--- config.mk ---
export PLATFORM = asap7
export DESIGN_NAME = spi_polygon_seq_flat
export DESIGN_NICKNAME = d
export VERILOG_FILES = /design/src/rtl/spi_polygon_seq_if.sv /design/src/rtl/spi_polygon_seq.sv /design/src/flat_wrapper.sv
export SDC_FILE = /design/constraint.sdc
export NUM_CORES = 1
export LEC_CHECK = 0
export BUFFER_PORTS_ARGS = -buffer_cell BUFx2_ASAP7_75t_R
export CAP_MARGIN = 20
export CORE_ASPECT_RATIO = 0.6
export CORE_UTILIZATION = 65
export CORNER = TC
export DETAILED_ROUTE_END_ITERATION = 6
export GPL_TIMING_DRIVEN = 0
export PLACE_DENSITY = 0.95
export REMOVE_ABC_BUFFERS = 1
export SLEW_MARGIN = 20
export SYNTH_ARGS = -nofsm -noshare
export SYNTH_HDL_FRONTEND = slang
export SYNTH_SLANG_ARGS = --single-unit
export TNS_END_PERCENT = 30
--- constraint.sdc ---
# times in ps, capacitances in fF
create_clock -name i_clk -period 2060 [get_ports i_clk]
set_input_delay 103 -clock i_clk [delete_from_list [all_inputs] [get_ports i_clk]]
set_output_delay 103 -clock i_clk [all_outputs]
set_load 5 [all_outputs]
--- src/rtl/spi_polygon_seq_if.sv ---
// Segment request / engine SPI bundle between the polygon sequencer and the line engine.
// master: sequencer side (drives segment request); slave: line engine side.
interface spi_polygon_seq_if #(
  parameter int COORD_W = 9
);
  logic               seg_start;
  logic [1:0]         seg_kind;
  logic [COORD_W-1:0] seg_x1;
  logic [COORD_W-1:0] seg_y1;
  logic [COORD_W-1:0] seg_x2;
  logic [COORD_W-1:0] seg_y2;
  logic               seg_done;
  logic               eng_mosi;
  logic               eng_dc;
  logic               eng_cs;

  modport master (
    output seg_start, seg_kind,
    output seg_x1, seg_y1, seg_x2, seg_y2,
    input  seg_done,
    input  eng_mosi, eng_dc, eng_cs
  );

  modport slave (
    input  seg_start, seg_kind,
    input  seg_x1, seg_y1, seg_x2, seg_y2,
    output seg_done,
    output eng_mosi, eng_dc, eng_cs
  );
endinterface

--- src/rtl/spi_polygon_seq.sv ---
// Polygon / star sequencer: walks vertex-table edges, issues classified segments to the
// line engine and muxes its SPI onto the panel.
// Ports: i_clk, i_rst_n (sync, active-low); table write port i_wr_*; config i_num_verts,
// i_step, i_closed; control i_start, i_abort; seg (engine bundle, master);
// panel SPI o_mosi/o_dc/o_cs; status o_busy/o_done/o_err.
// Option: SPI_POLY_SKIP_DEGENERATE_EN skips edges whose endpoints coincide.
module spi_polygon_seq #(
  parameter int MAX_VERTS = 10,
  parameter int COORD_W   = 9,
  localparam int VW       = $clog2(MAX_VERTS + 1)
) (
  input  logic               i_clk,
  input  logic               i_rst_n,
  input  logic               i_wr_en,
  input  logic [VW-1:0]      i_wr_addr,
  input  logic [COORD_W-1:0] i_wr_x,
  input  logic [COORD_W-1:0] i_wr_y,
  input  logic [VW-1:0]      i_num_verts,
  input  logic [VW-1:0]      i_step,
  input  logic               i_closed,
  input  logic               i_start,
  input  logic               i_abort,
  spi_polygon_seq_if.master  seg,
  output logic               o_mosi,
  output logic               o_dc,
  output logic               o_cs,
  output logic               o_busy,
  output logic               o_done,
  output logic               o_err
);

  typedef enum logic [2:0] {
    S_IDLE,
    S_FETCH,
    S_ISSUE,
    S_WAIT,
    S_FIN
  } state_e;

  localparam logic [VW-1:0] MAXV = VW'(MAX_VERTS);

  state_e             state_q, state_d;
  logic [VW-1:0]      e_q, e_d;
  logic [VW-1:0]      n_q, n_d;
  logic [VW-1:0]      k_q, k_d;
  logic               closed_q, closed_d;
  logic               abort_q, abort_d;
  logic               err_q, err_d;
  logic [1:0]         kind_q, kind_d;
  logic [COORD_W-1:0] x1_q, x1_d;
  logic [COORD_W-1:0] y1_q, y1_d;
  logic [COORD_W-1:0] x2_q, x2_d;
  logic [COORD_W-1:0] y2_q, y2_d;

  logic [COORD_W-1:0] vx_q [MAX_VERTS];
  logic [COORD_W-1:0] vy_q [MAX_VERTS];

  // Vertex table: no reset so contents survive i_rst_n
  always_ff @(posedge i_clk) begin
    if (i_wr_en && state_q == S_IDLE && i_wr_addr < MAXV) begin
      vx_q[i_wr_addr] <= i_wr_x;
      vy_q[i_wr_addr] <= i_wr_y;
    end
  end

  // Edge endpoint indices
  logic [VW-1:0] idx_a, idx_b;
  logic [VW:0]   sum, wrap, edges;
  logic          e_last;

  always_comb begin
    idx_a = e_q;
    // Open polylines use stride 1, which never reaches N, so the
    // conditional subtract only fires for closed polygons.
    sum   = {1'b0, e_q} + {1'b0, (closed_q ? k_q : VW'(1))};
    wrap  = (sum >= {1'b0, n_q}) ? sum - {1'b0, n_q} : sum;
    idx_b = wrap[VW-1:0];
    edges = closed_q ? {1'b0, n_q} : {1'b0, n_q} - (VW+1)'(1);
    e_last = ({1'b0, e_q} + (VW+1)'(1)) == edges;
  end

  // Normalise and classify the fetched edge
  logic [COORD_W-1:0] ax, ay, bx, by;
  logic [COORD_W-1:0] nx1, ny1, nx2, ny2;
  logic [1:0]         nkind;

  always_comb begin
    ax    = vx_q[idx_a];
    ay    = vy_q[idx_a];
    bx    = vx_q[idx_b];
    by    = vy_q[idx_b];
    nkind = 2'd0;
    nx1   = ax;
    ny1   = ay;
    nx2   = bx;
    ny2   = by;
    if (ay == by) begin
      nkind = 2'd0;
      if (ax > bx) begin
        nx1 = bx;
        nx2 = ax;
      end
    end else if (ax == bx) begin
      nkind = 2'd1;
      if (ay > by) begin
        ny1 = by;
        ny2 = ay;
      end
    end else if (ax < bx) begin
      nkind = (by > ay) ? 2'd2 : 2'd3;
    end else begin
      nx1   = bx;
      ny1   = by;
      nx2   = ax;
      ny2   = ay;
      nkind = (ay > by) ? 2'd2 : 2'd3;
    end
  end

  logic cfg_bad;

  always_comb begin
    cfg_bad = (i_num_verts < VW'(2))
           || (i_num_verts > MAXV)
           || (i_closed && (i_step == '0 || i_step >= i_num_verts));
  end

`ifdef SPI_POLY_SKIP_DEGENERATE_EN
  logic degen;

  always_comb begin
    degen = (ax == bx) && (ay == by);
  end
`endif

  always_comb begin
    state_d  = state_q;
    e_d      = e_q;
    n_d      = n_q;
    k_d      = k_q;
    closed_d = closed_q;
    err_d    = err_q;
    kind_d   = kind_q;
    x1_d     = x1_q;
    y1_d     = y1_q;
    x2_d     = x2_q;
    y2_d     = y2_q;
    abort_d  = (state_q == S_IDLE) ? 1'b0 : (abort_q | i_abort);

    unique case (state_q)
      S_IDLE: begin
        if (i_start) begin
          n_d      = i_num_verts;
          k_d      = i_step;
          closed_d = i_closed;
          e_d      = '0;
          err_d    = cfg_bad;
          state_d  = cfg_bad ? S_FIN : S_FETCH;
        end
      end
      S_FETCH: begin
`ifdef SPI_POLY_SKIP_DEGENERATE_EN
        if (degen) begin
          if (abort_q) begin
            err_d   = 1'b1;
            state_d = S_FIN;
          end else if (e_last) begin
            state_d = S_FIN;
          end else begin
            e_d = e_q + VW'(1);
          end
        end else begin
          kind_d  = nkind;
          x1_d    = nx1;
          y1_d    = ny1;
          x2_d    = nx2;
          y2_d    = ny2;
          state_d = S_ISSUE;
        end
`else
        kind_d  = nkind;
        x1_d    = nx1;
        y1_d    = ny1;
        x2_d    = nx2;
        y2_d    = ny2;
        state_d = S_ISSUE;
`endif
      end
      S_ISSUE: begin
        state_d = S_WAIT;
      end
      S_WAIT: begin
        if (seg.seg_done) begin
          if (abort_q || i_abort) begin
            err_d   = 1'b1;
            state_d = S_FIN;
          end else if (e_last) begin
            state_d = S_FIN;
          end else begin
            e_d     = e_q + VW'(1);
            state_d = S_FETCH;
          end
        end
      end
      S_FIN: begin
        state_d = S_IDLE;
      end
      default: begin
        state_d = S_IDLE;
      end
    endcase
  end

  always_ff @(posedge i_clk) begin
    if (!i_rst_n) begin
      state_q  <= S_IDLE;
      e_q      <= '0;
      n_q      <= '0;
      k_q      <= '0;
      closed_q <= 1'b0;
      abort_q  <= 1'b0;
      err_q    <= 1'b0;
      kind_q   <= '0;
      x1_q     <= '0;
      y1_q     <= '0;
      x2_q     <= '0;
      y2_q     <= '0;
    end else begin
      state_q  <= state_d;
      e_q      <= e_d;
      n_q      <= n_d;
      k_q      <= k_d;
      closed_q <= closed_d;
      abort_q  <= abort_d;
      err_q    <= err_d;
      kind_q   <= kind_d;
      x1_q     <= x1_d;
      y1_q     <= y1_d;
      x2_q     <= x2_d;
      y2_q     <= y2_d;
    end
  end

  logic eng_on;

  assign eng_on        = (state_q == S_ISSUE) || (state_q == S_WAIT);
  assign seg.seg_start = (state_q == S_ISSUE);
  assign seg.seg_kind  = kind_q;
  assign seg.seg_x1    = x1_q;
  assign seg.seg_y1    = y1_q;
  assign seg.seg_x2    = x2_q;
  assign seg.seg_y2    = y2_q;
  assign o_mosi        = eng_on & seg.eng_mosi;
  assign o_dc          = eng_on & seg.eng_dc;
  assign o_cs          = eng_on ? seg.eng_cs : 1'b1;
  assign o_busy        = (state_q != S_IDLE);
  assign o_done        = (state_q == S_FIN);
  assign o_err         = err_q;

endmodule
--- src/flat_wrapper.sv ---
// flat-port wrapper written by rule: the top's interface ports become plain ports
module spi_polygon_seq_flat 
#(
  parameter int MAX_VERTS = 10,
  parameter int COORD_W   = 9,
  localparam int VW       = $clog2(MAX_VERTS + 1)
)
  (i_clk, i_rst_n, i_wr_en, i_wr_addr, i_wr_x, i_wr_y, i_num_verts, i_step, i_closed, i_start, i_abort, o_mosi, o_dc, o_cs, o_busy, o_done, o_err, seg_seg_start, seg_seg_kind, seg_seg_x1, seg_seg_y1, seg_seg_x2, seg_seg_y2, seg_seg_done, seg_eng_mosi, seg_eng_dc, seg_eng_cs);
  spi_polygon_seq_if #(.COORD_W(COORD_W)) seg_i ();
  input  logic i_clk;
  input  logic i_rst_n;
  input  logic i_wr_en;
  input  logic [VW-1:0] i_wr_addr;
  input  logic [COORD_W-1:0] i_wr_x;
  input  logic [COORD_W-1:0] i_wr_y;
  input  logic [VW-1:0] i_num_verts;
  input  logic [VW-1:0] i_step;
  input  logic i_closed;
  input  logic i_start;
  input  logic i_abort;
  output logic o_mosi;
  output logic o_dc;
  output logic o_cs;
  output logic o_busy;
  output logic o_done;
  output logic o_err;
  output wire logic [$bits(seg_i.seg_start)-1:0] seg_seg_start;
  output wire logic [$bits(seg_i.seg_kind)-1:0] seg_seg_kind;
  output wire logic [$bits(seg_i.seg_x1)-1:0] seg_seg_x1;
  output wire logic [$bits(seg_i.seg_y1)-1:0] seg_seg_y1;
  output wire logic [$bits(seg_i.seg_x2)-1:0] seg_seg_x2;
  output wire logic [$bits(seg_i.seg_y2)-1:0] seg_seg_y2;
  input wire logic [$bits(seg_i.seg_done)-1:0] seg_seg_done;
  input wire logic [$bits(seg_i.eng_mosi)-1:0] seg_eng_mosi;
  input wire logic [$bits(seg_i.eng_dc)-1:0] seg_eng_dc;
  input wire logic [$bits(seg_i.eng_cs)-1:0] seg_eng_cs;
  assign seg_seg_start = seg_i.seg_start;
  assign seg_seg_kind = seg_i.seg_kind;
  assign seg_seg_x1 = seg_i.seg_x1;
  assign seg_seg_y1 = seg_i.seg_y1;
  assign seg_seg_x2 = seg_i.seg_x2;
  assign seg_seg_y2 = seg_i.seg_y2;
  assign seg_i.seg_done = seg_seg_done;
  assign seg_i.eng_mosi = seg_eng_mosi;
  assign seg_i.eng_dc = seg_eng_dc;
  assign seg_i.eng_cs = seg_eng_cs;
  spi_polygon_seq #(.MAX_VERTS(MAX_VERTS), .COORD_W(COORD_W)) u_core (.i_clk(i_clk), .i_rst_n(i_rst_n), .i_wr_en(i_wr_en), .i_wr_addr(i_wr_addr), .i_wr_x(i_wr_x), .i_wr_y(i_wr_y), .i_num_verts(i_num_verts), .i_step(i_step), .i_closed(i_closed), .i_start(i_start), .i_abort(i_abort), .seg(seg_i), .o_mosi(o_mosi), .o_dc(o_dc), .o_cs(o_cs), .o_busy(o_busy), .o_done(o_done), .o_err(o_err));
endmodule
======== Word level (Yosys, flattened, before mapping) ========
Memories as Yosys holds them, arrays and structs flattened. A register that Yosys moved wholly into a read port is not among the register bits.
Cells that the tools add are included.
storage, ports and cells
  flip-flop bits (word level) ............. 56
  bits in latches ......................... 0
  memory bits (writable) .................. 180
  bits in read-only memories .............. 0
  output and inout port bits .............. 45
  logic and storage cells ................. 107
  memories kept ........................... 2
operators by class
  add/subtract/negate cells ............... 5
  multipliers ............................. 0
  divide/modulo/power cells ............... 0
  $lt $le $gt $ge ......................... 9
  equal/unequal tests ..................... 12
  shifts and indexed selects .............. 0
  muxes and demuxes ....................... 46
  bitwise gates (word level) .............. 4
  reductions and logical operators ........ 17
memories
  memory       depth  width  rd ports  clocked after Yosys merged registers in  wr ports  line                   RTL
  u_core.vx_q  10     9      2         1                                        1         spi_polygon_seq.sv:55  logic [COORD_W-1:0] vx_q [MAX_VERTS];
  u_core.vy_q  10     9      2         1                                        1         spi_polygon_seq.sv:56  logic [COORD_W-1:0] vy_q [MAX_VERTS];
operator list
  operator                                              number
  two-way mux 9 bit                                     16
  two-way mux 4 bit                                     10
  > comparator 9 bit                                    3
  equality test 9 bit                                   2
  two-way mux 3 bit                                     5
  one-hot mux 3 bit (4 select lines)                    1
  < comparator 9 bit                                    1
  two-way mux 1 bit                                     8
  != test 2 bit (second input constant)                 4
  one-hot mux 4 bit (2 select lines)                    1
  equality test 3 x 2 -> 1 bit (second input constant)  2
  two-way mux 2 bit                                     3
  adder 4 x 1 -> 5 bit (second input constant)          1
  adder 4 x 4 -> 5 bit                                  1
  equality test 5 bit                                   1
  greater-or-equal comparator 5 x 4 -> 1 bit            1
  logical OR 1 bit                                      5
  two-way mux 5 bit                                     1
  AND reduction 5 bit                                   1
  subtractor 4 x 1 -> 5 bit (second input constant)     1
  adder 4 x 1 -> 4 bit (second input constant)          1
  greater-or-equal comparator 4 bit                     1
  > comparator 4 bit (second input constant)            1
  zero test 4 bit                                       1
  other kinds (17)                                      21

======== Longest topological paths before layout ========
Gate-level depths: netlist (run 1).
An unclocked memory read counts as a cell.
  depth in word-level cells ............... 10
  gate-level depth with buffers ........... 26

======== Worst setup path before layout (run 1) ========
Ideal clock, no wire load.
  kind .................................... reg-to-reg
  from .................................... register u_core.closed_q
  to ...................................... register u_core.y1_q[2], in the netlist u_core.seg.seg_y1[2]
  library setup time ...................... 20.5 ps
  arrival ................................. 790.2 ps
  required time ........................... 2,039.5 ps
  setup slack ............................. 1,249.3 ps
  stages on the path, launching flop included .. 25
  clock period less this slack ............ 810.7 ps
  cells stage by stage .................... DFFHQNx1 BUFx2 INVx2 AO21x1 FAx1 FAx1 INVx1 FAx1 INVx2 MAJx2 BUFx6f OA21x2 BUFx6f XNOR2x1 BUFx3 AND2x2 OA33x2 AO31x2 XOR2x2 AND4x1 AND4x2 AOI21x1 BUFx3 NAND2x1 AND4x1
between the ends
  cells in the longest elaborated chain, start to end .. 9
  elaborated cells on any way between the ends .. 15
ends and longest elaborated chain
  element                                                                         line                                            RTL
  from (decl)                                                                     spi_polygon_seq.sv:46                           logic closed_q, closed_d;
  from (signal assigned)                                                          spi_polygon_seq.sv:233                          closed_q <= closed_d;
  two-way mux 4 bit *                                                             spi_polygon_seq.sv:75                           sum = {1'b0, e_q} + {1'b0, (closed_q ? k_q : VW'(1))};
  adder 4 x 4 -> 5 bit *                                                          spi_polygon_seq.sv:75
  subtractor 4 bit or greater-or-equal comparator 5 x 4 -> 1 bit (tied branches)  spi_polygon_seq.sv:76                           wrap = (sum >= {1'b0, n_q}) ? sum - {1'b0, n_q} : sum;
  two-way mux 4 bit *                                                             spi_polygon_seq.sv:76
  memory (10 x 9 bit), on equally long branches                                   --
  < comparator 9 bit or > comparator 9 bit (tied branches)                        spi_polygon_seq.sv:109, spi_polygon_seq.sv:105
  two-way mux 9 bit, on equally long branches                                     spi_polygon_seq.sv:109, spi_polygon_seq.sv:105
  two-way mux 9 bit                                                               spi_polygon_seq.sv:103                          end else if (ax == bx) begin
  two-way mux 9 bit *                                                             spi_polygon_seq.sv:97                           if (ay == by) begin
  to (signal assigned)                                                            spi_polygon_seq.sv:238                          y1_q <= y1_d;
  to (decl)                                                                       spi_polygon_seq.sv:51                           logic [COORD_W-1:0] y1_q, y1_d;
Mark *: on every way between the ends. The rest lies on a longest branch, timed or not.
A chain may end at the register's enable or synchronous reset.

======== Worst setup path in the final report (run 1) ========
  from .................................... register u_core.closed_q
  to ...................................... register u_core.x2_q[0], in the netlist u_core.seg.seg_x2[0]
between the ends
  cells in the longest elaborated chain, start to end .. 9
  elaborated cells on any way between the ends .. 15
ends and longest elaborated chain
  element                                                                         line                    RTL
  two-way mux 4 bit *                                                             spi_polygon_seq.sv:75
  adder 4 x 4 -> 5 bit *                                                          spi_polygon_seq.sv:75
  subtractor 4 bit or greater-or-equal comparator 5 x 4 -> 1 bit (tied branches)  spi_polygon_seq.sv:76
  two-way mux 4 bit *                                                             spi_polygon_seq.sv:76
  memory (10 x 9 bit)                                                             --
  < comparator 9 bit                                                              spi_polygon_seq.sv:109  end else if (ax < bx) begin
  two-way mux 9 bit                                                               spi_polygon_seq.sv:109
  two-way mux 9 bit                                                               spi_polygon_seq.sv:103
  two-way mux 9 bit *                                                             spi_polygon_seq.sv:97
  to (signal assigned)                                                            spi_polygon_seq.sv:226  x2_q <= '0;
  to (signal assigned)                                                            spi_polygon_seq.sv:239  x2_q <= x2_d;
  to (decl)                                                                       spi_polygon_seq.sv:52   logic [COORD_W-1:0] x2_q, x2_d;
Marks and branches as above.

==> impl_metrics.tcl, run 1 <==
set metrics [dict create \
    routabilityCongestion 0.604 \
    seq_power_share 0.319 \
    cpPeakStageDelay_ps 180 \
    final_cell_mix "276 x NAND2x1, 262 x OA21x2, 238 x DFFHQNx1, 151 x AND3x1, 151 x INVx1" \
    root_buffer "BUFx8" \
    avgSynthCellArea_sq_um 0.116 \
    max-slew-margin-rel 0.248 \
    postCtsHoldBufs 0 \
    powerDensity_nw_per_um2 3670 \
    area_delta_synth_final_pct 3.76 \
    hold_path_end "u_core.closed_q$_SDFFE_PN0P_" \
    rsz0062_at_grt "false" \
    num_rows 53 \
    clockPowerShare 0.122 \
    grt-ovfl-total 0 \
    place_area_sq_um 234 \
    swShare 0.393 \
    r2r_start "u_core.closed_q$_SDFFE_PN0P_" \
    hold_viol_final 0 \
    m3_length_mm 2.67 \
    layoutNonFillerInstCount 2078 \
    path_buf_inv 5 \
    dr.pass1.iters 4 \
    ctsResizeCount 0 \
    drt_iter0_markers 448 \
    fin_crit_sh 0.582 \
    path_common_cell "BUFx6f" \
    ys_warn_count 1 \
    arrival_ps 1275 \
    crit_family "compound AO/OA/AOI/OAI gates" \
    p_switching_uw 348 \
    htree_levels 1 \
    die_w_um 26.4 \
    synth_seq_cells 240 \
    cts_sinks 240 \
    grt_usage 0.145 \
    coreArea_sq_um 349 \
    clk_pin_slew_ps 19 \
    start_util 0.666 \
    postCtsSetupBuffers 0 \
    worstReg2RegEnd "u_core.seg.seg_x2[0]$_SDFFE_PN0P_" \
    stdcell_area_sq_um 241 \
    synthCells 1998 \
    port_buffers 84 \
    clock.fmax_mhz 835 \
    io_pins 85 \
    wl_m2_mm 1.75 \
    grt_pass1_wl_mm 8.37 \
    drive_gt1_frac 0.371 \
    startpoint_type "register" \
    cp-end-kind "register" \
    vdd_drop_max_mv 2.08 \
    nets 2009 \
    combPwrFrac 0.560 \
    diodes 0 \
    dp.cells 2050 \
    min_path_cells 2 \
    vias 18400 \
    cts_tree "built" \
    crit_fanout 40 \
    drv_slew 0 \
    cts_buffers 14 \
    crit_required_ps 2137 \
    wl_m4_um 904 \
    grt_max_degree 57 \
    clock_path_buffers 3 \
    ys_seq_area_frac 0.302 \
    grt_pass1_vias 16300 \
    worst_clock_skew_ps 8.01 \
    cap_violations 0 \
    fin_tns_setup_ps 0 \
    worstHoldStart "i_closed" \
    async_flop_share 0 \
    intPower_uw 536 \
    viasPerCell 8.88 \
    hold_ws_ps 51.0 \
    p_leak_nw 226 \
    ff2ff_setup_slack_ps 862 \
    dieArea_sq_um 439 \
    wirelength_mm 5.48 \
    synth_area_sq_um 232 \
    drc 0 \
    wl_per_cell_um 2.64 \
    hold_path_class "in -> reg" \
    path_cells "INVx2 -> AO21x1 -> FAx1 -> FAx1 -> FAx1 -> MAJx2 -> OA21x2 -> XNOR2x1 -> BUFx6f -> BUFx6f -> BUFx6f -> BUFx6f -> NAND2x1 -> AO33x2 -> OA31x2 -> XNOR2x2 -> AND4x1 -> AO21x2 -> NOR2x2 -> OA211x2 -> OR2x2" \
    ff2ff_path_depth 21 \
    fin_crit_ps 1198 \
    worst_pin_slew_ps 240 \
    status "complete, no violations" \
    worstSkewPairLatency_ps 85 \
    crit_type "reg -> reg" \
    ys_types 49 \
    final_common_cell "NAND2x1" \
    die_h_um 16.6 \
    slowest_stage "FAx1" \
    hpwl_mm 3.77 \
    synth_ff_type "DFFHQNx1" \
    ant_nets 0 \
    setup_viol_count_final 0 \
]
layer usage:
| layer | share of wire | global-route usage |
|---|---|---|
| M2 | 0.32 | 0.338 |
| M3 | 0.49 | 0.301 |
| M4 | 0.16 | 0.0370 |
| M5 | 0.029 | 0.0250 |
| M6 | 0 | 0 |
| M7 | 0 | 0 |
registers in the layout (all words and copies together), names as in the netlist, 2 cells and up, named ones only:
name,flops
u_core.vy_q,90
u_core.e_q,4
u_core.seg.seg_x1,9
u_core.seg.seg_kind,2
u_core.state_q,3
u_core.n_q,4
u_core.vx_q,90
u_core.seg.seg_y2,9
u_core.k_q,4
u_core.seg.seg_y1,9
u_core.seg.seg_x2,9
cells by family after synthesis:
| kind of cell | share of synthesized area |
|---|---|
| AO/OA/AOI/OAI | 0.280 |
| AND/OR/NAND/NOR | 0.309 |
| flip-flops | 0.302 |
| buffers and inverters | 0.0912 |
| XOR/XNOR | 0.0118 |
| adder cells (fa/ha/maj) | 0.00666 |
through the flow:
| stage | util | setup slack, ps | power [mW] |
|---|---|---|---|
| 6_report | 0.691 | 862 | 0.884 |
| 5_1_grt | 0.691 | 844 | 0.903 |
| 4_1_cts | 0.689 | 902 | 0.874 |
| 3_5_place_dp | 0.673 | 910 | 0.768 |
| 3_3_place_gp | 0.651 | 475 | 0.752 |
| 2_1_floorplan | - | 773 | 0.692 |
synth_stat cells, types with 28 or more instances:
cell type | count | area [sq um]
OR4x1 | 38 | 3.88
OA211x2 | 91 | 10.6
OR3x1 | 90 | 7.87
DFFHQNx1 | 240 | 70.0
AO21x1 | 136 | 11.9
AND3x1 | 151 | 13.2
NOR2x1 | 54 | 4.72
AND2x2 | 125 | 10.9
AND4x1 | 28 | 2.86
OA21x2 | 262 | 26.7
NAND2x1 | 276 | 24.1
INVx1 | 153 | 6.69
BUFx2 | 159 | 11.6
power groups by stage:
stage	Sequential [mW]	Combinational [mW]	Clock [mW]
after floorplan	0.280	0.412	0
after global placement	0.284	0.468	0
after detailed placement	0.286	0.483	0
after CTS	0.281	0.485	0.107
after global routing	0.285	0.508	0.111
final	0.282	0.495	0.108
worst max-delay path by stage:
stage / startpoint / endpoint / slack (ps) / depth (start not counted)
3_5_place_dp: u_core.closed_q$_SDFFE_PN0P_ / u_core.seg.seg_x2[0]$_SDFFE_PN0P_ / 910 / 21
5_1_grt: u_core.closed_q$_SDFFE_PN0P_ / u_core.seg.seg_x2[0]$_SDFFE_PN0P_ / 844 / 21
3_3_place_gp: register / u_core.seg.seg_y2[1]$_SDFFE_PN0P_ / 475 / 12
4_1_cts: u_core.closed_q$_SDFFE_PN0P_ / u_core.seg.seg_x2[0]$_SDFFE_PN0P_ / 902 / 21
6_report: u_core.closed_q$_SDFFE_PN0P_ / u_core.seg.seg_x2[0]$_SDFFE_PN0P_ / 862 / 21
2_1_floorplan: register / u_core.seg.seg_y2[1]$_SDFFE_PN0P_ / 773 / 12
area by class of cell:
class / instances / area [sq um]
Clock buffer: 21 / 5.53
Clock inverter: 3 / 0.321
Fill cell: 1533 / 108
Inverter: 155 / 6.84
Multi-Input combinational cell: 1421 / 141
Sequential cell: 240 / 70.0
Tap cell: 106 / 3.09
Timing Repair Buffer: 132 / 14.1
Note: power is estimated with default switching activity, not from simulation.
==> run 2: changes to the inputs <==
--- a/config.mk
+++ b/config.mk
@@ -8,11 +8,11 @@
 export BUFFER_PORTS_ARGS = -buffer_cell BUFx2_ASAP7_75t_R
 export CAP_MARGIN = 20
 export CORE_ASPECT_RATIO = 0.6
-export CORE_UTILIZATION = 65
+export CORE_UTILIZATION = 56
 export CORNER = TC
 export DETAILED_ROUTE_END_ITERATION = 6
 export GPL_TIMING_DRIVEN = 0
-export PLACE_DENSITY = 0.95
+export PLACE_DENSITY = 0.89
 export REMOVE_ABC_BUFFERS = 1
 export SLEW_MARGIN = 20
 export SYNTH_ARGS = -nofsm -noshare
==> constraint.sdc (replaced) <==
# times in ps, capacitances in fF
create_clock -name i_clk -period 1010 [get_ports i_clk]
set_input_delay 50.5 -clock i_clk [delete_from_list [all_inputs] [get_ports i_clk]]
set_output_delay 50.5 -clock i_clk [all_outputs]
set_load 5 [all_outputs]
==> run 2 against run 1 <==
Effect of this change: sequential power up 100%; clock power increased by 84%; combinational power grew 110%; power increased by 100%; register-to-register slack worse by 850 ps; critical path type unchanged.
==> impl_metrics.tcl, run 2 (same netlist as run 1, synthesis figures left out) <==
set metrics [dict create \
    grt_pass1_wl_mm 8.80 \
    cap_violations 0 \
    cts_buffers 14 \
    p_switching_uw 727 \
    worstSkewPairLatency_ps 85 \
    start_util 0.565 \
    cp-end-kind "register" \
    multiInputGateArea_sq_um 141 \
    crit_family "buffers and inverters" \
    clockPowerShare 0.110 \
    hold_path_class "in -> reg" \
    fill_cells 1945 \
    cpPeakStageDelay_ps 78 \
    routabilityCongestion 0.588 \
    diodes 0 \
    cts_sinks 240 \
    wirelength_mm 5.87 \
    fin_crit_sh 0.986 \
    hold_viol_final 0 \
    setup_viol_count_final 0 \
    viasPerCell 8.77 \
    powerDensity_nw_per_um2 7440 \
    drt_iter0_markers 557 \
    intPower_mw 1.08 \
    grt_pass1_vias 16500 \
    io_pins 85 \
    root_buffer "BUFx8" \
    htree_levels 1 \
    die_w_um 28.3 \
    dr.pass1.iters 4 \
    m3_length_mm 2.72 \
    final_cell_mix "276 x NAND2x1, 264 x OA21x2, 238 x DFFHQNx1, 151 x AND3x1, 151 x INVx1" \
    fin_crit_ps 996 \
    crit_fanout 19 \
    path_buf_inv 9 \
    area_delta_synth_final_pct 4.77 \
    startpoint_type "register" \
    report.power.total_mw 1.81 \
    crit_required_ps 1078 \
    path_common_cell "BUFx6f" \
    seq_area_sq_um 70.0 \
    wl_m4_mm 1.08 \
    clock.fmax_mhz 1000 \
    ant_nets 0 \
    grt-ovfl-total 0 \
    final_common_cell "NAND2x1" \
    layoutNonFillerInstCount 2135 \
    drv_slew 0 \
    grt_max_degree 57 \
    status "complete, no violations" \
    crit_type "reg -> reg" \
    drive_gt1_frac 0.377 \
    vias 18700 \
    clock_path_buffers 3 \
    wl_per_cell_um 2.75 \
    vdd_drop_max_mv 3.06 \
    dieArea_sq_um 502 \
    largestRegisters "u_core.vx_q x90, u_core.vy_q x90" \
    num_rows 58 \
    swShare 0.402 \
    wl_m2_mm 1.86 \
    combPwrFrac 0.572 \
    dp.cells 2095 \
    drc 0 \
    die_h_um 17.8 \
    clk_pin_slew_ps 18 \
    grt_usage 0.135 \
    port_buffers 84 \
    p_leak_nw 228 \
    hpwl_mm 3.95 \
    arrival_ps 1064 \
    worst_clock_skew_ps 8.27 \
    worst_pin_slew_ps 239 \
    max-slew-margin-rel 0.253 \
    slowest_stage "DFFHQNx1" \
    cts_tree "built" \
    nets 2027 \
    coreArea_sq_um 411 \
    seq_power_share 0.318 \
]
==> run 2: cell types whose count changed in the layout (fill, tap and decap cells not counted) <==
cell,before,now
BUFx2,85,93
BUFx3,0,6
BUFx10,2,0
BUFx6f,42,44
OA21x2,262,264
AO21x1,136,137
AO21x2,2,3
BUFx16f,17,18
BUFx24,1,0
INVx5,1,0
INVx8,1,0
NOR2x2,1,2
OR3x1,90,89
OR3x2,0,1
==> run 2: path summary, 6_finish.rpt <==
check | startpoint | endpoint | slack, ps | cells past startpoint
setup reg to reg | u_core.closed_q$_SDFFE_PN0P_ | u_core.seg.seg_y2[1]$_SDFFE_PN0P_ | 14 | 25
hold reg to reg | u_core.vy_q[3][7]$_DFFE_PP_ | u_core.vy_q[3][7]$_DFFE_PP_ | 70 | 2
setup / recovery | u_core.closed_q$_SDFFE_PN0P_ | u_core.seg.seg_y2[1]$_SDFFE_PN0P_ | 14 | 25
hold / removal | i_wr_x[7] | u_core.vx_q[1][7]$_DFFE_PP_ | 4 | 2
==> run 2: power groups by stage <==
stage / registers, mW / clock network (mW) / logic, mW
after CTS: 0.573 / 0.198 / 1.02
after floorplan: 0.571 / 0 / 0.840
final: 0.574 / 0.199 / 1.04
after global routing: 0.580 / 0.206 / 1.07
after detailed placement: 0.582 / 0 / 0.992
after global placement: 0.579 / 0 / 0.958
==> run 2: routing by layer <==
layer  vias to the layer above  part of all wire  track usage
M1                        6823                 -            -
M2                        9789              0.32        0.320
M3                        1900              0.46        0.263
M4                         202              0.18       0.0492
M5                           0             0.034       0.0275
M6                           0                 0            0
M7                           -                 0            0
==> run 2: layout make-up <==
cell class,instances,area share
clock buffer,22,0.0204
clock inverter,1,0.000300
inverter,155,0.0281
multi-input combinational,1426,0.582
sequential,240,0.288
tap,146,0.0175
timing repair buffer,145,0.0638
==> run 2: metrics by stage <==
stage / setup slack [ps] / utilization / area (sq um) / setup TNS (ps) / hold WS [ps]
finish: 14.2 / 0.592 / 243 / 0 / 3.52
global route: -3.99 / 0.592 / 243 / -3.99 / 0.998
CTS: 19.6 / 0.589 / 242 / 0 / 0.280
detailed placement: -120 / 0.575 / 236 / -3208 / 68.4
global placement: -579 / 0.555 / 228 / -20495 / 68.0
floorplan: -277 / - / 218 / -9234 / 52.4
==> run 2: repair_timing <==
| action | CTS | global route |
|---|---|---|
| hold buffers | 3 | 1 |
| endpoints found under the setup margin | 35 | 27 |
| setup buffers | 1 | 5 |
| cloned | 4 | 1 |
| pin swaps | 4 | 3 |
| endpoints found under the hold margin | 3 | 1 |
| resized for setup | 2 | 1 |
==> run 3: changes to the inputs <==
==> constraint.sdc (replaced) <==
# times in ps, capacitances in fF
create_clock -name i_clk -period 1010 [get_ports i_clk]
set_input_delay 101 -clock i_clk [delete_from_list [all_inputs] [get_ports i_clk]]
set_output_delay 101 -clock i_clk [all_outputs]
set_load 5 [all_outputs]
==> run 3 against run 2 <==
Effect of this change: die area is the same; clock power barely moved; non-clock buffer count decreased by 4.
==> impl_metrics.tcl, run 3 (same netlist as run 1, synthesis figures left out) <==
set metrics [dict create \
    path_common_cell "BUFx6f" \
    report.power.total_mw 1.81 \
    cts_sinks 240 \
    root_buffer "BUFx8" \
    grt-ovfl-total 0 \
    setup_viol_count_final 0 \
    place_area_sq_um 236 \
    powerDensity_nw_per_um2 7450 \
    startpoint_type "register" \
    final_cell_mix "276 x NAND2x1, 264 x OA21x2, 238 x DFFHQNx1, 151 x AND3x1, 151 x INVx1" \
    start_util 0.565 \
    wl_per_cell_um 2.75 \
    postCtsHoldBufs 0 \
    ff2ff_path_depth 25 \
    cp-end-kind "register" \
    ant_nets 0 \
    slowest_stage "DFFHQNx1" \
    crit_required_ps 1077 \
    hold_ws_ps 51.6 \
    grt_usage 0.135 \
    grt_pass1_wl_mm 8.80 \
    worst_clock_skew_ps 8.04 \
    hold_path_end "u_core.k_q[1]$_SDFFE_PN0P_" \
    nets 2023 \
    final_common_cell "NAND2x1" \
    drive_gt1_frac 0.375 \
    cpPeakStageDelay_ps 79 \
    fin_crit_sh 0.989 \
    crit_type "reg -> reg" \
    io_pins 85 \
    worstHoldStart "i_step[1]" \
    largestRegisters "u_core.vx_q x90, u_core.vy_q x90" \
    viasPerCell 8.74 \
    port_buffers 84 \
    layoutNonFillerInstCount 2131 \
    clock.fmax_mhz 1000 \
    coreArea_sq_um 411 \
    min_path_cells 2 \
    clock_path_buffers 3 \
    die_h_um 17.8 \
    hpwl_mm 3.95 \
    drt_iter0_markers 558 \
    die_w_um 28.3 \
    status "complete, no violations" \
    hold_path_class "in -> reg" \
    area_delta_synth_final_pct 4.65 \
    dieArea_sq_um 502 \
    grt_max_degree 57 \
    crit_fanout 19 \
    vdd_drop_max_mv 3.05 \
    arrival_ps 1066 \
    routabilityCongestion 0.588 \
    clk_pin_slew_ps 18 \
    drv_slew 0 \
    wirelength_mm 5.85 \
    diodes 0 \
    drc 0 \
    grt_pass1_vias 16400 \
    worstSkewPairLatency_ps 84 \
    max-slew-margin-rel 0.254 \
    stdcell_area_sq_um 243 \
    cts_buffers 14 \
    cts_tree "built" \
    htree_levels 1 \
    r2r_start "u_core.closed_q$_SDFFE_PN0P_" \
    worst_pin_slew_ps 239 \
    dr.pass1.iters 4 \
    dp.cells 2095 \
    hold_viol_final 0 \
    crit_family "buffers and inverters" \
    worstReg2RegEnd "u_core.seg.seg_y2[1]$_SDFFE_PN0P_" \
    p_leak_nw 228 \
    vias 18600 \
    fin_tns_setup_ps 0 \
    path_buf_inv 9 \
    fin_crit_ps 999 \
    ff2ff_setup_slack_ps 11 \
    num_rows 58 \
    cap_violations 0 \
]
[run 3: cell count changes in the layout (fill, tap and decap cells not counted)]
| cell | before | now |
|---|---|---|
| BUFx2 | 93 | 89 |
[run 3: worst register-to-register path: cells and delay by family, from the launching register on]
kind | cells | stage delay [ps]
compound gates | 5 | 210
xor+xnor | 2 | 88
fa+ha+maj | 4 | 188
buf+inv | 9 | 258
flops | 1 | 79
simple gates | 5 | 160
[run 3: how the worst max path moves through the flow]
stage	from	to	cells after the start
floorplan	register	u_core.seg.seg_y2[1]$_SDFFE_PN0P_	12
global placement	register	u_core.seg.seg_y2[1]$_SDFFE_PN0P_	12
detailed placement	u_core.closed_q$_SDFFE_PN0P_	u_core.seg.seg_x2[0]$_SDFFE_PN0P_	20
CTS	u_core.closed_q$_SDFFE_PN0P_	u_core.seg.seg_y2[1]$_SDFFE_PN0P_	24
global route	u_core.closed_q$_SDFFE_PN0P_	u_core.seg.seg_y2[1]$_SDFFE_PN0P_	25
finish	u_core.closed_q$_SDFFE_PN0P_	u_core.seg.seg_y2[1]$_SDFFE_PN0P_	25
[run 3: power by group]
part | leakage, nW | internal [mW] | switching (mW)
combinational | 166 | 0.513 | 0.522
clock | 7.55 | 0.101 | 0.0986
sequential | 54.2 | 0.469 | 0.105
total | 228 | 1.08 | 0.726
[run 3: through the flow]
| stage | util | setup WS [ps] |
|---|---|---|
| 2_1_floorplan | - | -277 |
| 3_3_place_gp | 0.555 | -579 |
| 3_5_place_dp | 0.575 | -120 |
| 4_1_cts | 0.589 | 19.6 |
| 5_1_grt | 0.591 | -3.97 |
| 6_report | 0.591 | 10.7 |
[run 3: layer usage]
metal | global-route usage | wire length (um)
M5 | 0.0274 | 192
M2 | 0.320 | 1870
M6 | 0 | 0
M4 | 0.0491 | 1080
M3 | 0.263 | 2720
M7 | 0 | 0
[run 3: cell type report]
class                   count  area (sq um)
fillers                  1945           168
multi-input cells        1426           141
flip-flops and latches    240          70.0
repair buffers            141          15.2
inverters                 155          6.84
clock buffers              22          4.97
well taps                 146          4.26
clock inverters             1        0.0729
[run 3: repair_timing]
action,in CTS,in global routing
endpoints found under the setup margin,35,27
pin swaps,4,3
setup buffers,1,5
resized for setup,2,1
cloned,4,1
